--- src/rtl/cntr_bank.sv ---
// cntr_bank: bank of NUM_CNTRS free-running counters (cycle, instret, events) with inhibit mask and sticky overflow.
// Latency: reads return 1 cycle after rd_en; writes and increments land at the same posedge.
// Backpressure: none; a read or write is accepted every cycle.
//
// Ports:
//   clk, rst (sync, active-low) | retire, event_i : increment sources
//   rd_en, wr_en, addr, wdata   : access port (addr[0] = high-word select, addr[ADDR_W-1:1] = index)
//   rd_valid, rd_data           : registered read return
//   ovf                         : sticky per-counter overflow flags
module cntr_bank #(
  parameter int WORD_SIZE  = 32,
  parameter int CNTR_WIDTH = 64,
  parameter int NUM_CNTRS  = 4,
  parameter int ADDR_W     = 6,
  localparam int EV_W      = (NUM_CNTRS > 2) ? NUM_CNTRS - 2 : 1
) (
  input  logic                 clk,
  input  logic                 rst,
  input  logic                 retire,
  input  logic [EV_W-1:0]      event_i,
  input  logic                 rd_en,
  input  logic                 wr_en,
  input  logic [ADDR_W-1:0]    addr,
  input  logic [WORD_SIZE-1:0] wdata,
  output logic                 rd_valid,
  output logic [WORD_SIZE-1:0] rd_data,
  output logic [NUM_CNTRS-1:0] ovf
);

  localparam int IDX_W = ADDR_W - 1;
  localparam logic [IDX_W-1:0] INH_IDX = IDX_W'(30);
  localparam logic [IDX_W-1:0] OVF_IDX = IDX_W'(31);
  localparam bit DOUBLE = (CNTR_WIDTH == 2 * WORD_SIZE);

  logic [IDX_W-1:0]      idx;
  logic                  hi_sel;
  logic                  half_ok;
  logic [CNTR_WIDTH-1:0] cntr_q [NUM_CNTRS];
  logic [CNTR_WIDTH-1:0] cntr_d [NUM_CNTRS];
  logic [CNTR_WIDTH-1:0] merged [NUM_CNTRS];
  logic [NUM_CNTRS-1:0]  src;
  logic [NUM_CNTRS-1:0]  inh_q;
  logic [NUM_CNTRS-1:0]  ovf_q;
  logic [NUM_CNTRS-1:0]  ovf_d;
  logic [CNTR_WIDTH-1:0] cnt_sel;
  logic [WORD_SIZE-1:0]  cnt_word;
  logic [WORD_SIZE-1:0]  rd_word;

  assign idx    = addr[ADDR_W-1:1];
  assign hi_sel = addr[0];
  // With single-word counters the high half does not exist: it reads 0 and ignores writes.
  assign half_ok = DOUBLE || !hi_sel;
  assign ovf     = ovf_q;

  // Per-counter increment source and the write-merged value (addressed half replaced, other half kept).
  for (genvar i = 0; i < NUM_CNTRS; i++) begin : g_cntr
    if (i == 0) begin : g_cyc
      assign src[i] = 1'b1;
    end else if (i == 1) begin : g_ret
      assign src[i] = retire;
    end else begin : g_evt
      assign src[i] = event_i[i-2];
    end

    if (DOUBLE) begin : g_dbl
      assign merged[i] = hi_sel ? {wdata, cntr_q[i][WORD_SIZE-1:0]}
                                : {cntr_q[i][CNTR_WIDTH-1:WORD_SIZE], wdata};
    end else begin : g_sgl
      assign merged[i] = CNTR_WIDTH'(wdata);
    end
  end

  // Next state: a write beats the increment and clears the sticky flag; the
  // increment uses the mask as held before this edge.
  always_comb begin
    for (int i = 0; i < NUM_CNTRS; i++) begin
      cntr_d[i] = cntr_q[i];
      ovf_d[i]  = ovf_q[i];
      if (wr_en && half_ok && (idx == IDX_W'(i))) begin
        cntr_d[i] = merged[i];
        ovf_d[i]  = 1'b0;
      end else if (src[i] && !inh_q[i]) begin
        cntr_d[i] = cntr_q[i] + CNTR_WIDTH'(1);
        if (&cntr_q[i]) ovf_d[i] = 1'b1;
      end
    end
  end

  // Read path sees pre-update state, so a same-cycle write returns the old value.
  always_comb begin
    cnt_sel = '0;
    for (int i = 0; i < NUM_CNTRS; i++) begin
      if (idx == IDX_W'(i)) cnt_sel = cntr_q[i];
    end
  end

  if (DOUBLE) begin : g_rd_dbl
    assign cnt_word = hi_sel ? cnt_sel[CNTR_WIDTH-1:WORD_SIZE] : cnt_sel[WORD_SIZE-1:0];
  end else begin : g_rd_sgl
    assign cnt_word = hi_sel ? '0 : cnt_sel[WORD_SIZE-1:0];
  end

  always_comb begin
    rd_word = '0;
    if (idx == INH_IDX)                 rd_word = WORD_SIZE'(inh_q);
    else if (idx == OVF_IDX)            rd_word = WORD_SIZE'(ovf_q);
    else if (int'(idx) < NUM_CNTRS)     rd_word = cnt_word;
  end

  always_ff @(posedge clk) begin
    if (!rst) begin
      for (int i = 0; i < NUM_CNTRS; i++) cntr_q[i] <= '0;
      inh_q    <= '0;
      ovf_q    <= '0;
      rd_valid <= 1'b0;
      rd_data  <= '0;
    end else begin
      for (int i = 0; i < NUM_CNTRS; i++) cntr_q[i] <= cntr_d[i];
      ovf_q    <= ovf_d;
      rd_valid <= rd_en;
      if (rd_en) rd_data <= rd_word;
      if (wr_en && idx == INH_IDX) inh_q <= wdata[NUM_CNTRS-1:0];
    end
  end

endmodule
--- config.mk ---
export PLATFORM = asap7
export DESIGN_NAME = cntr_bank
export DESIGN_NICKNAME = d
export VERILOG_FILES = /design/src/rtl/cntr_bank.sv
export SDC_FILE = /design/constraint.sdc
export NUM_CORES = 1
export LEC_CHECK = 0
export ABC_AREA = 1
export BUFFER_PORTS_ARGS = -buffer_cell BUFx2_ASAP7_75t_R
export CAP_MARGIN = 5
export CORE_ASPECT_RATIO = 0.6
export CORE_MARGIN = 0.75
export CORE_UTILIZATION = 64
export CORNER = BC
export CTS_BUF_LIST = BUFx16f_ASAP7_75t_R
export DETAILED_ROUTE_END_ITERATION = 7
export PLACE_DENSITY = 0.84
export SYNTH_ARGS = -nofsm -noshare
export SYNTH_HDL_FRONTEND = slang
export SYNTH_SLANG_ARGS = --single-unit
--- constraint.sdc ---
# times in ps, capacitances in fF
create_clock -name clk -period 295 [get_ports clk]
set_input_delay 88.5 -clock clk [delete_from_list [all_inputs] [get_ports clk]]
set_output_delay 88.5 -clock clk [all_outputs]
set_load 3 [all_outputs]
==> results of run 1 <==
## per-stage QoR
step,area [µm²],hold slack (ps)
final,365.8,36.89
after floorplan,349.0,35.22
after CTS,365.8,37.19
after global routing,365.8,38.08
after global placement,359.8,36.02
after detailed placement,359.8,36.98
## worst min-delay path by stage
stage,to,depth (start not counted)
global placement,ovf[3]$_SDFFE_PP0P_,1
detailed placement,ovf[3]$_SDFFE_PP0P_,1
CTS,ovf[3]$_SDFFE_PP0P_,1
global route,ovf[3]$_SDFFE_PP0P_,1
floorplan,ovf[3]$_SDFFE_PP0P_,1
finish,ovf[3]$_SDFFE_PP0P_,1
## report_power, final
part           switching [mW]  internal, mW  leakage, nW
Clock                   0.582         0.539         5.87
Combinational           0.431         0.325          176
Sequential             0.0876          1.60         48.4
## cell type report
| type | count | area, µm² | area share (%) |
|---|---|---|---|
| Sequential cell | 297 | 86.61 | 23.68 |
| Tap cell | 166 | 4.841 | 1.323 |
| Clock buffer | 17 | 5.453 | 1.491 |
| Multi-Input combinational cell | 2195 | 230.2 | 62.92 |
| Clock inverter | 10 | 0.5832 | 0.1594 |
| Timing Repair Buffer | 227 | 21.78 | 5.955 |
| Inverter | 366 | 16.36 | 4.472 |
## critical path, stage by stage (launching register included)
cell and delay [ps]:
DFFHQNx1 51, NOR2x1 17, NAND2x1 20, NOR2x1 11, NAND2x1 13, NOR2x2 22, NAND3x1 41, NOR2x1 32
NAND2x1 23, AO21x1 17, OA21x2 16
## metal layers
layer	wire (µm)	vias to the layer above	global-route usage, %
M6	128	0	0.9743
M3	4658	3999	36.32
M2	3294	16050	47.64
M7	0	-	0.009100
M1	-	10580	-
M5	446	82	4.573
M4	3379	535	21.12
## placed cells by master (no fill, tap or decap), types with 23 or more instances in the layout
| cell | count |
|---|---|
| BUFx3 | 94 |
| AND2x2 | 122 |
| NOR2x1 | 306 |
| OR4x1 | 52 |
| OAI21x1 | 100 |
| AO21x1 | 302 |
| AND3x1 | 117 |
| AO32x1 | 23 |
| BUFx6f | 53 |
| AOI21x1 | 167 |
| DFFHQNx1 | 297 |
| AND4x1 | 38 |
| BUFx2 | 80 |
| AO221x1 | 60 |
| INVx1 | 352 |
| AO22x1 | 43 |
| AOI221x1 | 23 |
| NAND3x1 | 51 |
| OA21x2 | 286 |
| NAND2x1 | 275 |
| AOI22x1 | 61 |
| OA211x2 | 35 |
## kinds of logic (layout without fill, tap and decap cells)
| family | Yosys count | in the layout | share of synthesized area, % |
|---|---|---|---|
| compound gates | 1111 | 1111 | 35.33 |
| simple gates | 1058 | 1058 | 29.43 |
| buf+inv | 567 | 620 | 9.221 |
| flops | 297 | 297 | 24.82 |
| xor+xnor | 26 | 26 | 1.199 |
## flip-flops by register name, summed over array words and instances (netlist names)
name / count
ovf: 4
cntr_q: 256
rd_valid: 1
inh_q: 4
rd_data: 32
==> summary.txt, run 1 <==
Global routing
  • GRT Util Overall: 22.17%
  • GRT overflow: 0
  • Largest net degree at the start of global routing: just over 100
  • Vias in the first global route: between 20k and 30k
  • Global-route wire length before repair: between 15 and 20 mm

Synthesis
  • Seq cells post-synth: 297
  • Synthesized area per cell: between 0.1 and 0.15 µm²
  • Count leader, synth: INVx1
  • Post-synth top area cell: DFFHQNx1
  • Mapped Cells: between 3k and 4k
  • Seq/Total Area, Yosys: between 20% and 30%
  • Synth Flop Type: DFFHQNx1
  • Synthesized cell area: around 350 µm²
  • Top cell type's share of synthesized area: about a quarter
  • Post-synth ARST share: 0%
  • Synth unique cells: 45
  • Synth Warn #: 1
  • Area contributors post-synth: DFFHQNx1 25%, OA21x2 8.4%, NOR2x1 7.7%
  • Synth top cells by count: 350 x INVx1, 306 x NOR2x1, 302 x AO21x1
  • Syn Nets: just over 3k

Power and ir drop
  • P_leak: 230.4 nW
  • Peak VDD IR: roughly 5400 µV
  • Total power: between 3 and 4 mW
  • Cell Pwr Density: around 10000 nW/µm²

Clock tree
  • Clock tree from TritonCTS: done
  • TritonCTS Buffers: 16
  • Post-CTS setup buffer count: 0
  • Worst-path clk slew: around 17 ps
  • Root Buffer Master: BUFx16f
  • Clk Latency, worst-skew pair: ~60 ps
  • Hold-fix buffers, CTS: 0
  • Clock buffer depth: 3
  • CTS sink cnt: 297
  • # resized after CTS: 0
  • H-tree Lvls: 1

Routing
  • WL final: between 10 and 15 mm
  • Vias: ~31k
  • Drt first pass iters: 5
  • Iteration-0 DRC Markers: between 1k and 1.5k
  • Post-route antenna net violation count: 0
  • DRC: 0
  • WL/cell: between 3 and 4 µm
  • DR vias/cell: 9.533

Setup path
  • Reg2reg setup slack: roughly 10 ps
  • Kind of critical path: flip-flop to flip-flop
  • Register-to-Register Path Depth: 10
  • CP required: approximately 340 ps
  • Crit path to: cntr_q[0][42]$_SDFFE_PN0P_
  • Worst flop-to-flop path startpoint: cntr_q[0][18]$_SDFFE_PN0P_
  • Kind of end point of the critical path: flip-flop
  • CP max FO: 7
  • Critical Path AT: about 330 ps
  • Setup crit start: cntr_q[0][18]$_SDFFE_PN0P_
  • Crit start category: flip-flop
  • Crit Reg-Reg Endpoint: cntr_q[0][42]$_SDFFE_PN0P_

Final layout
  • Fillers: ~2.7k
  • Antenna cells: 0
  • Cell Count, Final, Fillers Out: about 3.3k
  • Nets: 3,148
  • Utilization after layout: 68.12%
  • Share of cells above drive strength 1: roughly a quarter
  • Synth-to-layout area growth: 4.826%

Placement
  • DP HPWL: between 9 and 10 mm
  • PortBufs: 81
  • Pre-CTS setup slack: -6.275 ps
  • Placed Cells: ~3.3k
  • Final Wtd Congestion: between 0.7 and 0.8

Timing
  • Final setup viols: 0
  • Tightest Pin Transition: about 230 ps
  • Final slew viol count: 0
  • Slew Limit Headroom: about 27%
  • RSZ-0062 raised after global routing: no
  • Setup ws final: roughly 9.9 ps
  • Setup_tns: 0 ps
  • Clock Skew: between 6 and 7 ps
  • Minimum clock period: between 200 and 300 ps
  • Hold Violations, Final: 0
  • Fin crit share: a little over nine tenths
  • Max frequency: approximately 3.5 GHz

Floorplan
  • Die Height: 19.59 µm
  • Die area: 619.8 µm²
  • Rows: 66
  • IO Count: 82
  • Core area: 537.0 µm²
  • Die width: roughly 32 µm
  • Initial Utilization: 64.99%

Flow run
  • Maxcap violations: 0

Status
  • Outcome: finished, final reports clean

Min path
  • Worst hold path type: flip-flop to flip-flop
  • Hold Path Origin: ovf[3]$_SDFFE_PP0P_
No activity file was read; power rests on OpenSTA's default activity.
==> inputs of run 2 (changes only) <==
ABC_AREA = not set   (was 1)
CORE_MARGIN = 2   (was 0.75)
CORE_UTILIZATION = 40   (was 64)
PLACE_DENSITY = not set   (was 0.84)
==> run 2 against run 1 <==
Against the previous run: combinational power fell by 9.0%; clock power hardly changed; largest cell class unchanged; sequential power is 2% lower; critical path type unchanged; largest power group unchanged; synthesized cell count is 14% lower; power fell by 2.4%.
==> summary.txt, run 2 <==
Synthesis
  • Post-synth ARST share: 0% (unchanged)
  • Mapped Cells: 2,618 (was 3,059)
  • Synth unique cells: 38 (was 45)
  • Top cell type's share of synthesized area: 27.75% (was 24.82%)
  • Seq/Total Area, Yosys: 27.75% (was 24.82%)
  • Synthesized cell area: 312.1 µm² (was 349.0 µm²)
  • Area contributors post-synth: DFFHQNx1 28%, OA211x2 7.3%, OA21x2 6.3% (was DFFHQNx1 25%, OA21x2 8.4%, NOR2x1 7.7%)
  • Synth Flop Type: DFFHQNx1 (unchanged)
  • Synthesized area per cell: 0.1192 µm² (was 0.1141 µm²)
  • Seq cells post-synth: 297 (unchanged)
  • Synth top cells by count: 297 x DFFHQNx1, 248 x INVx1, 219 x BUFx2 (was 350 x INVx1, 306 x NOR2x1, 302 x AO21x1)
  • Count leader, synth: DFFHQNx1 (was INVx1)
  • Synth Warn #: 1 (unchanged)
  • Post-synth top area cell: DFFHQNx1 (unchanged)
  • Syn Nets: 2,663 (was 3,104)

Clock tree
  • Clk Latency, worst-skew pair: 62 ps (was 60 ps)
  • Clock tree from TritonCTS: done (unchanged)
  • # resized after CTS: 0 (unchanged)
  • Clock buffer depth: 3 (unchanged)
  • Post-CTS setup buffer count: 0 (unchanged)
  • TritonCTS Buffers: 17 (was 16)
  • Worst-path clk slew: 17 ps (about the same)
  • Root Buffer Master: BUFx16f (unchanged)
  • Hold-fix buffers, CTS: 0 (unchanged)
  • CTS sink cnt: 297 (unchanged)
  • H-tree Lvls: 1 (unchanged)

Final layout
  • Antenna cells: 0 (unchanged)
  • Fillers: 3,821 (was 2,716)
  • Utilization after layout: 45.17% (was 68.12%)
  • Share of cells above drive strength 1: 39.37% (was 25.67%)
  • Largest registers: cntr_q: 256 flops, rd_data: 32 flops (unchanged)
  • Commonest cells after routing, fill and taps aside: 297 x DFFHQNx1, 274 x BUFx3, 247 x INVx1 (was 352 x INVx1, 306 x NOR2x1, 302 x AO21x1)
  • Max reg flops: 256 (unchanged)
  • Synth-to-layout area growth: 11.04% (was 4.826%)
  • Multi-input logic area: 198.2 µm² (was 230.2 µm²)
  • Nets: 2,873 (was 3,148)
  • Commonest non-fill, non-tap cell in the layout: DFFHQNx1 (was INVx1)
  • Design Area, Final: 346.5 µm² (was 365.8 µm²)
  • Largest register by flop count: cntr_q (unchanged)
  • Storage element area: 86.61 µm² (unchanged)

Setup path
  • CP max FO: 15 (was 7)
  • Kind of end point of the critical path: flip-flop (unchanged)
  • CP required: 343 ps (about the same)
  • CP max stage delay: 61 ps (was 51 ps)
  • Crit start category: flip-flop (unchanged)
  • Reg2reg setup slack: 5 ps (was 10 ps)
  • Worst flop-to-flop path startpoint: cntr_q[1][0]$_SDFFE_PN0P_ (was cntr_q[0][18]$_SDFFE_PN0P_)
  • Critical Path AT: 338 ps (was 333 ps)
  • CP bufs+invs: 0 (unchanged)
  • Crit Reg-Reg Endpoint: cntr_q[1][57]$_SDFFE_PN0P_ (was cntr_q[0][42]$_SDFFE_PN0P_)
  • CP max-delay cell: OR4x1 (was DFFHQNx1)
  • Kind of critical path: flip-flop to flip-flop (unchanged)
  • Most common cell on crit path: OR4x1
  • CP delay by family, top: simple AND/OR/NAND/NOR gates (unchanged)
  • Register-to-Register Path Depth: 6 (was 10)
  • Worst path cell trace: OR4x1, OR4x1, OR4x1, OR4x1, NAND3x1, AND4x1 (was NOR2x1, NAND2x1, NOR2x1, NAND2x1, NOR2x2, NAND3x1, NOR2x1, NAND2x1, AO21x1, OA21x2)

Routing
  • M4 WL: 2.792 mm (was 3.379 mm)
  • Iteration-0 DRC Markers: 921 (was 1,015)
  • WL final: 13.01 mm (was 11.91 mm)
  • Vias: 31.07k (was 31.25k)
  • M3 wire length: 5.305 mm (was 4.658 mm)
  • WL/cell: 4.286 µm (was 3.633 µm)
  • DRC: 0 (unchanged)
  • Post-route antenna net violation count: 0 (unchanged)
  • DR vias/cell: 10.24 (was 9.533)
  • Drt first pass iters: 5 (unchanged)
  • Wl on M2: 4.427 mm (was 3.294 mm)

Power and ir drop
  • P_leak: 238.6 nW (was 230.4 nW)
  • Peak VDD IR: 4492 µV (was 5362 µV)
  • Cell Pwr Density: 10,030 nW/µm² (was 9732 nW/µm²)
  • Total power: 3.475 mW (was 3.560 mW)

Timing
  • Tightest Pin Transition: 138.0 ps (was 232.9 ps)
  • Clock Skew: 7.175 ps (was 6.682 ps)
  • Max frequency: 3.446 GHz (was 3.507 GHz)
  • RSZ-0062 raised after global routing: no (unchanged)
  • Setup_tns: 0 ps (unchanged)
  • Final setup viols: 0 (unchanged)
  • Final slew viol count: 0 (unchanged)
  • Fin crit share: 98.38% (was 96.66%)
  • Hold slack: 42.13 ps (was 36.89 ps)
  • Minimum clock period: 290.2 ps (was 285.1 ps)
  • Slew Limit Headroom: 56.87% (was 27.23%)
  • Hold Violations, Final: 0 (unchanged)

Floorplan
  • Core area: 767.1 µm² (was 537.0 µm²)
  • Rows: 79 (was 66)
  • IO Count: 82 (unchanged)
  • Die area: 1027 µm² (was 619.8 µm²)
  • Initial Utilization: 40.68% (was 64.99%)
  • Die width: 40.06 µm (was 31.65 µm)
  • Die Height: 25.64 µm (was 19.59 µm)

Global routing
  • GRT Util Overall: 14.36% (was 22.17%)
  • GRT overflow: 0 (unchanged)
  • Global-route wire length before repair: 17.52 mm (was 16.48 mm)
  • Vias in the first global route: 24.88k (was 26.20k)
  • Largest net degree at the start of global routing: 52 (was 102)

Min path
  • Hold Path Origin: ovf[2]$_SDFFE_PP0P_ (was ovf[3]$_SDFFE_PP0P_)
  • Worst hold path type: flip-flop to flip-flop (unchanged)
  • Worst Hold Depth: 1 (unchanged)
  • Hold Path End: ovf[2]$_SDFFE_PP0P_ (was ovf[3]$_SDFFE_PP0P_)

Placement
  • Placed Area: 340.1 µm² (was 359.8 µm²)
  • DP HPWL: 9.875 mm (was 9.187 mm)
  • Final Wtd Congestion: 0.6937 (was 0.7140)
  • PortBufs: 81 (unchanged)

Status
  • Outcome: finished, final reports clean (unchanged)

Flow run
  • Maxcap violations: 0 (unchanged)
-- run 2: worst max path at each step --
stage | from | cells after the start | endpoint | slack [ps]
2_1_floorplan | addr[2] | 9 | cntr_q[0][22]$_SDFFE_PN0P_ | 0.2
3_3_place_gp | addr[5] | 9 | rd_data[10]$_SDFFE_PN0P_ | -8
3_5_place_dp | addr[5] | 9 | rd_data[10]$_SDFFE_PN0P_ | -9
4_1_cts | cntr_q[1][0]$_SDFFE_PN0P_ | 6 | cntr_q[1][57]$_SDFFE_PN0P_ | 16
5_1_grt | cntr_q[1][1]$_SDFFE_PN0P_ | 6 | cntr_q[1][57]$_SDFFE_PN0P_ | 2
6_report | cntr_q[1][0]$_SDFFE_PN0P_ | 6 | cntr_q[1][57]$_SDFFE_PN0P_ | 5
-- run 2: logic make-up (layout without fill, tap and decap cells) --
kind of cell	Yosys count	count (layout)	synth area share, %
DFF	297	297	27.75
and+or+nand+nor	852	852	25.65
xor gates and xnor gates	43	43	2.210
AOI/OAI and AO/OA	954	954	35.62
buffers and inverters	472	691	8.769
-- run 2: final cells by class --
type | count | area share (%)
Tap cell | 198 | 1.666
Sequential cell | 297 | 24.99
Clock buffer | 17 | 1.574
Multi-Input combinational cell | 1849 | 57.18
Clock inverter | 11 | 0.2735
Inverter | 248 | 3.139
Timing Repair Buffer | 415 | 11.17
-- run 2: through the flow --
step | worst slack (ps) | instances
after floorplan | 0.1592 | 2618
after global placement | -8.283 | 3007
after detailed placement | -9.265 | 3007
after CTS | 16.28 | 3035
after global routing | 2.352 | 3035
final | 4.771 | 3035
-- run 2: metal layers --
layer | part of all wire (%) | track usage (%)
M7 | 0.11 | 0.1047
M6 | 0.12 | 0.005797
M5 | 3.5 | 2.714
M4 | 21 | 9.806
M3 | 41 | 24.86
M2 | 34 | 33.36
-- run 2: power breakdown --
group | total [mW] | leakage [nW] | internal [mW] | switching [mW]
registers | 1.64 | 48.6 | 1.58 | 0.0550
logic | 0.688 | 184 | 0.306 | 0.382
clock network | 1.15 | 6.06 | 0.545 | 0.606
total | 3.48 | 239 | 2.43 | 1.04
==> inputs of run 3 (changes only) <==
CELL_PAD_IN_SITES_DETAIL_PLACEMENT = 2   (was not set)
CELL_PAD_IN_SITES_GLOBAL_PLACEMENT = 2   (was not set)
CORE_UTILIZATION = 41   (was 40)
PLACE_DENSITY_LB_ADDON = 0.1   (was not set)
==> run 3 against run 2 <==
Against the previous run: combinational power rose by 0.6%; utilization rose by 1.5 points; first-iteration DRC count rose by 4.6%; sequential share of layout area fell by 0.18 points; routed wire length rose by 9.8%; power rose by 2.4%; clock power rose by 7%; register-to-register slack improved by 5 ps; clock skew rose by 0.75 ps; highest routed layer is now M6.
==> summary.txt, run 3 (same netlist as run 2, synthesis figures left out) <==
Final layout
  • Cell Count, Final, Fillers Out: 3,046 (was 3,035)
  • Max reg flops: 256 (unchanged)
  • Commonest cells after routing, fill and taps aside: 297 x DFFHQNx1, 267 x BUFx3, 253 x INVx1 (was 297 x DFFHQNx1, 274 x BUFx3, 247 x INVx1)
  • Fillers: 4,932 (was 3,821)
  • Largest register by flop count: cntr_q (unchanged)
  • Storage element area: 86.61 µm² (unchanged)
  • Commonest non-fill, non-tap cell in the layout: DFFHQNx1 (unchanged)
  • Share of cells above drive strength 1: 39.47% (was 39.37%)
  • Multi-input logic area: 198.2 µm² (about the same)
  • Largest registers: cntr_q: 256 flops, rd_data: 32 flops (unchanged)
  • Antenna cells: 0 (unchanged)
  • Synth-to-layout area growth: 11.84% (was 11.04%)
  • Nets: 2,884 (was 2,873)

Timing
  • Max frequency: 3.501 GHz (was 3.446 GHz)
  • Hold Violations, Final: 0 (unchanged)
  • Slew Limit Headroom: 67.48% (was 56.87%)
  • Minimum clock period: 285.6 ps (was 290.2 ps)
  • Setup ws final: 9.399 ps (was 4.771 ps)
  • Clock Skew: 7.928 ps (was 7.175 ps)
  • RSZ-0062 raised after global routing: no (unchanged)
  • Final slew viol count: 0 (unchanged)
  • Final setup viols: 0 (unchanged)
  • Tightest Pin Transition: 104.1 ps (was 138.0 ps)
  • Fin crit share: 96.81% (was 98.38%)

Power and ir drop
  • Cell Pwr Density: 10,200 nW/µm² (was 10,030 nW/µm²)
  • Clock share of power: 34.4% (was 33.1%)
  • Total power: 3.560 mW (was 3.475 mW)
  • Flop pwr share: 46.1% (was 47.1%)
  • P_leak: 242.4 nW (was 238.6 nW)
  • Switching part of the total: 30.00% (was 29.99%)
  • Peak VDD IR: 4826 µV (was 4492 µV)
  • P_sw: 1.068 mW (was 1.042 mW)
  • Internal power: 2.492 mW (was 2.433 mW)
  • Logic pwr share: 19.4% (was 19.8%)

Routing
  • Post-route antenna net violation count: 0 (unchanged)
  • Wl on M2: 5.521 mm (was 4.427 mm)
  • DRC: 0 (unchanged)
  • M4 WL: 2.617 mm (was 2.792 mm)
  • M3 wire length: 5.812 mm (was 5.305 mm)
  • WL/cell: 4.690 µm (was 4.286 µm)
  • WL final: 14.29 mm (was 13.01 mm)
  • Iteration-0 DRC Markers: 963 (was 921)
  • Vias: 31.35k (was 31.07k)
  • Top sig layer: M6 (was M7)
  • DR vias/cell: 10.29 (was 10.24)
  • Drt first pass iters: 4 (was 5)

Placement
  • Final Wtd Congestion: 0.6607 (was 0.6937)
  • Pre-CTS setup slack: -11.62 ps (was -9.265 ps)
  • PortBufs: 81 (unchanged)
  • Placed Cells: 3,015 (was 3,007)
  • DP HPWL: 11.01 mm (was 9.875 mm)

Setup path
  • Most common cell on crit path: OR5x1 (was OR4x1)
  • Crit Reg-Reg Endpoint: ovf[3]$_SDFFE_PP0P_ (was cntr_q[1][57]$_SDFFE_PN0P_)
  • Critical Path AT: 332 ps (was 338 ps)
  • Crit start category: flip-flop (unchanged)
  • CP required: 341 ps (was 343 ps)
  • Worst path cell trace: OR3x1, OR5x1, OR3x1, OR5x1, OR5x1, AOI211x1 (was OR4x1, OR4x1, OR4x1, OR4x1, NAND3x1, AND4x1)
  • Setup crit start: cntr_q[3][9]$_SDFFE_PN0P_ (was cntr_q[1][0]$_SDFFE_PN0P_)
  • Kind of end point of the critical path: flip-flop (unchanged)
  • Crit path to: ovf[3]$_SDFFE_PP0P_ (was cntr_q[1][57]$_SDFFE_PN0P_)
  • CP max-delay cell: OR5x1 (was OR4x1)
  • Register-to-Register Path Depth: 6 (unchanged)
  • CP max stage delay: 53 ps (was 61 ps)
  • CP max FO: 6 (was 15)
  • Worst flop-to-flop path startpoint: cntr_q[3][9]$_SDFFE_PN0P_ (was cntr_q[1][0]$_SDFFE_PN0P_)
  • Reg2reg setup slack: 9 ps (was 5 ps)
  • Kind of critical path: flip-flop to flip-flop (unchanged)

Clock tree
  • TritonCTS Buffers: 18 (was 17)
  • CTS sink cnt: 297 (unchanged)
  • H-tree Lvls: 1 (unchanged)
  • Clock buffer depth: 3 (unchanged)
  • Root Buffer Master: BUFx16f (unchanged)
  • Worst-path clk slew: 15 ps (was 17 ps)
  • Hold-fix buffers, CTS: 0 (unchanged)
  • Clk Latency, worst-skew pair: 62 ps (about the same)
  • Clock tree from TritonCTS: done (unchanged)

Global routing
  • Global-route wire length before repair: 19.27 mm (was 17.52 mm)
  • Vias in the first global route: 26.38k (was 24.88k)
  • GRT Util Overall: 16.18% (was 14.36%)
  • GRT overflow: 0 (unchanged)
  • Largest net degree at the start of global routing: 56 (was 52)

Floorplan
  • Die width: 39.62 µm (was 40.06 µm)
  • Rows: 78 (was 79)
  • Die Height: 25.37 µm (was 25.64 µm)
  • Core area: 748.3 µm² (was 767.1 µm²)
  • IO Count: 82 (unchanged)
  • Die area: 1005 µm² (was 1027 µm²)
  • Initial Utilization: 41.70% (was 40.68%)

Min path
  • Worst hold path type: flip-flop to flip-flop (unchanged)

Flow run
  • Maxcap violations: 0 (unchanged)

Status
  • Outcome: finished, final reports clean (unchanged)
## run 3: layout make-up
type                       instances  share of cell area [%]
clock inverter                    12                  0.1922
sequential                       297                   24.81
timing repair buffer             425                   11.71
inverter                         248                   3.116
multi-input combinational       1849                   56.78
clock buffer                      19                   1.746
tap                              196                   1.638
## run 3: worst max-delay path, delay by kind of cell (launching register included)
kind,cells,cell delay [ps]
AND/OR/NAND/NOR,5,205
flip-flops,1,47
AO/OA/AOI/OAI,1,11
## run 3: routing by layer
metal  track usage [%]  up-vias
M6                   0        0
M3               27.54     3071
M4               9.709      235
M2               40.35    17750
M1                   -    10270
M7                   0        -
M5               1.987       18
## run 3: how the worst min path moves through the flow
stage	end	slack [ps]	cells after the start	start
6_report	ovf[3]$_SDFFE_PP0P_	41	1	ovf[3]$_SDFFE_PP0P_
4_1_cts	ovf[3]$_SDFFE_PP0P_	41	1	ovf[3]$_SDFFE_PP0P_
2_1_floorplan	ovf[2]$_SDFFE_PP0P_	39	1	ovf[2]$_SDFFE_PP0P_
3_3_place_gp	ovf[2]$_SDFFE_PP0P_	41	1	ovf[2]$_SDFFE_PP0P_
5_1_grt	ovf[2]$_SDFFE_PP0P_	43	1	ovf[2]$_SDFFE_PP0P_
3_5_place_dp	ovf[2]$_SDFFE_PP0P_	41	1	ovf[2]$_SDFFE_PP0P_
## run 3: metrics by stage
stage	setup TNS (ps)	area, µm²	hold WS [ps]	util (%)
2_1_floorplan	0	312.4	39.23	-
3_3_place_gp	-141.9	342.2	40.72	45.73
3_5_place_dp	-231.3	342.2	40.51	45.73
4_1_cts	0	349.0	41.25	46.64
5_1_grt	0	349.0	42.60	46.64
6_report	0	349.0	41.28	46.64
## run 3: power by group through the flow
stage          Clock, mW  Combinational (mW)  Sequential (mW)
3_3_place_gp           0               0.670             1.69
5_1_grt             1.26               0.706             1.64
6_report            1.23               0.692             1.64
3_5_place_dp           0               0.679             1.69
4_1_cts             1.21               0.681             1.64
2_1_floorplan          0               0.436             1.69
## run 3: what timing repair did
| action | in CTS | in global routing |
|---|---|---|
| endpoints found under the setup margin | 0 | 1 |
| resized for setup | 0 | 1 |
| setup buffers | 0 | 0 |
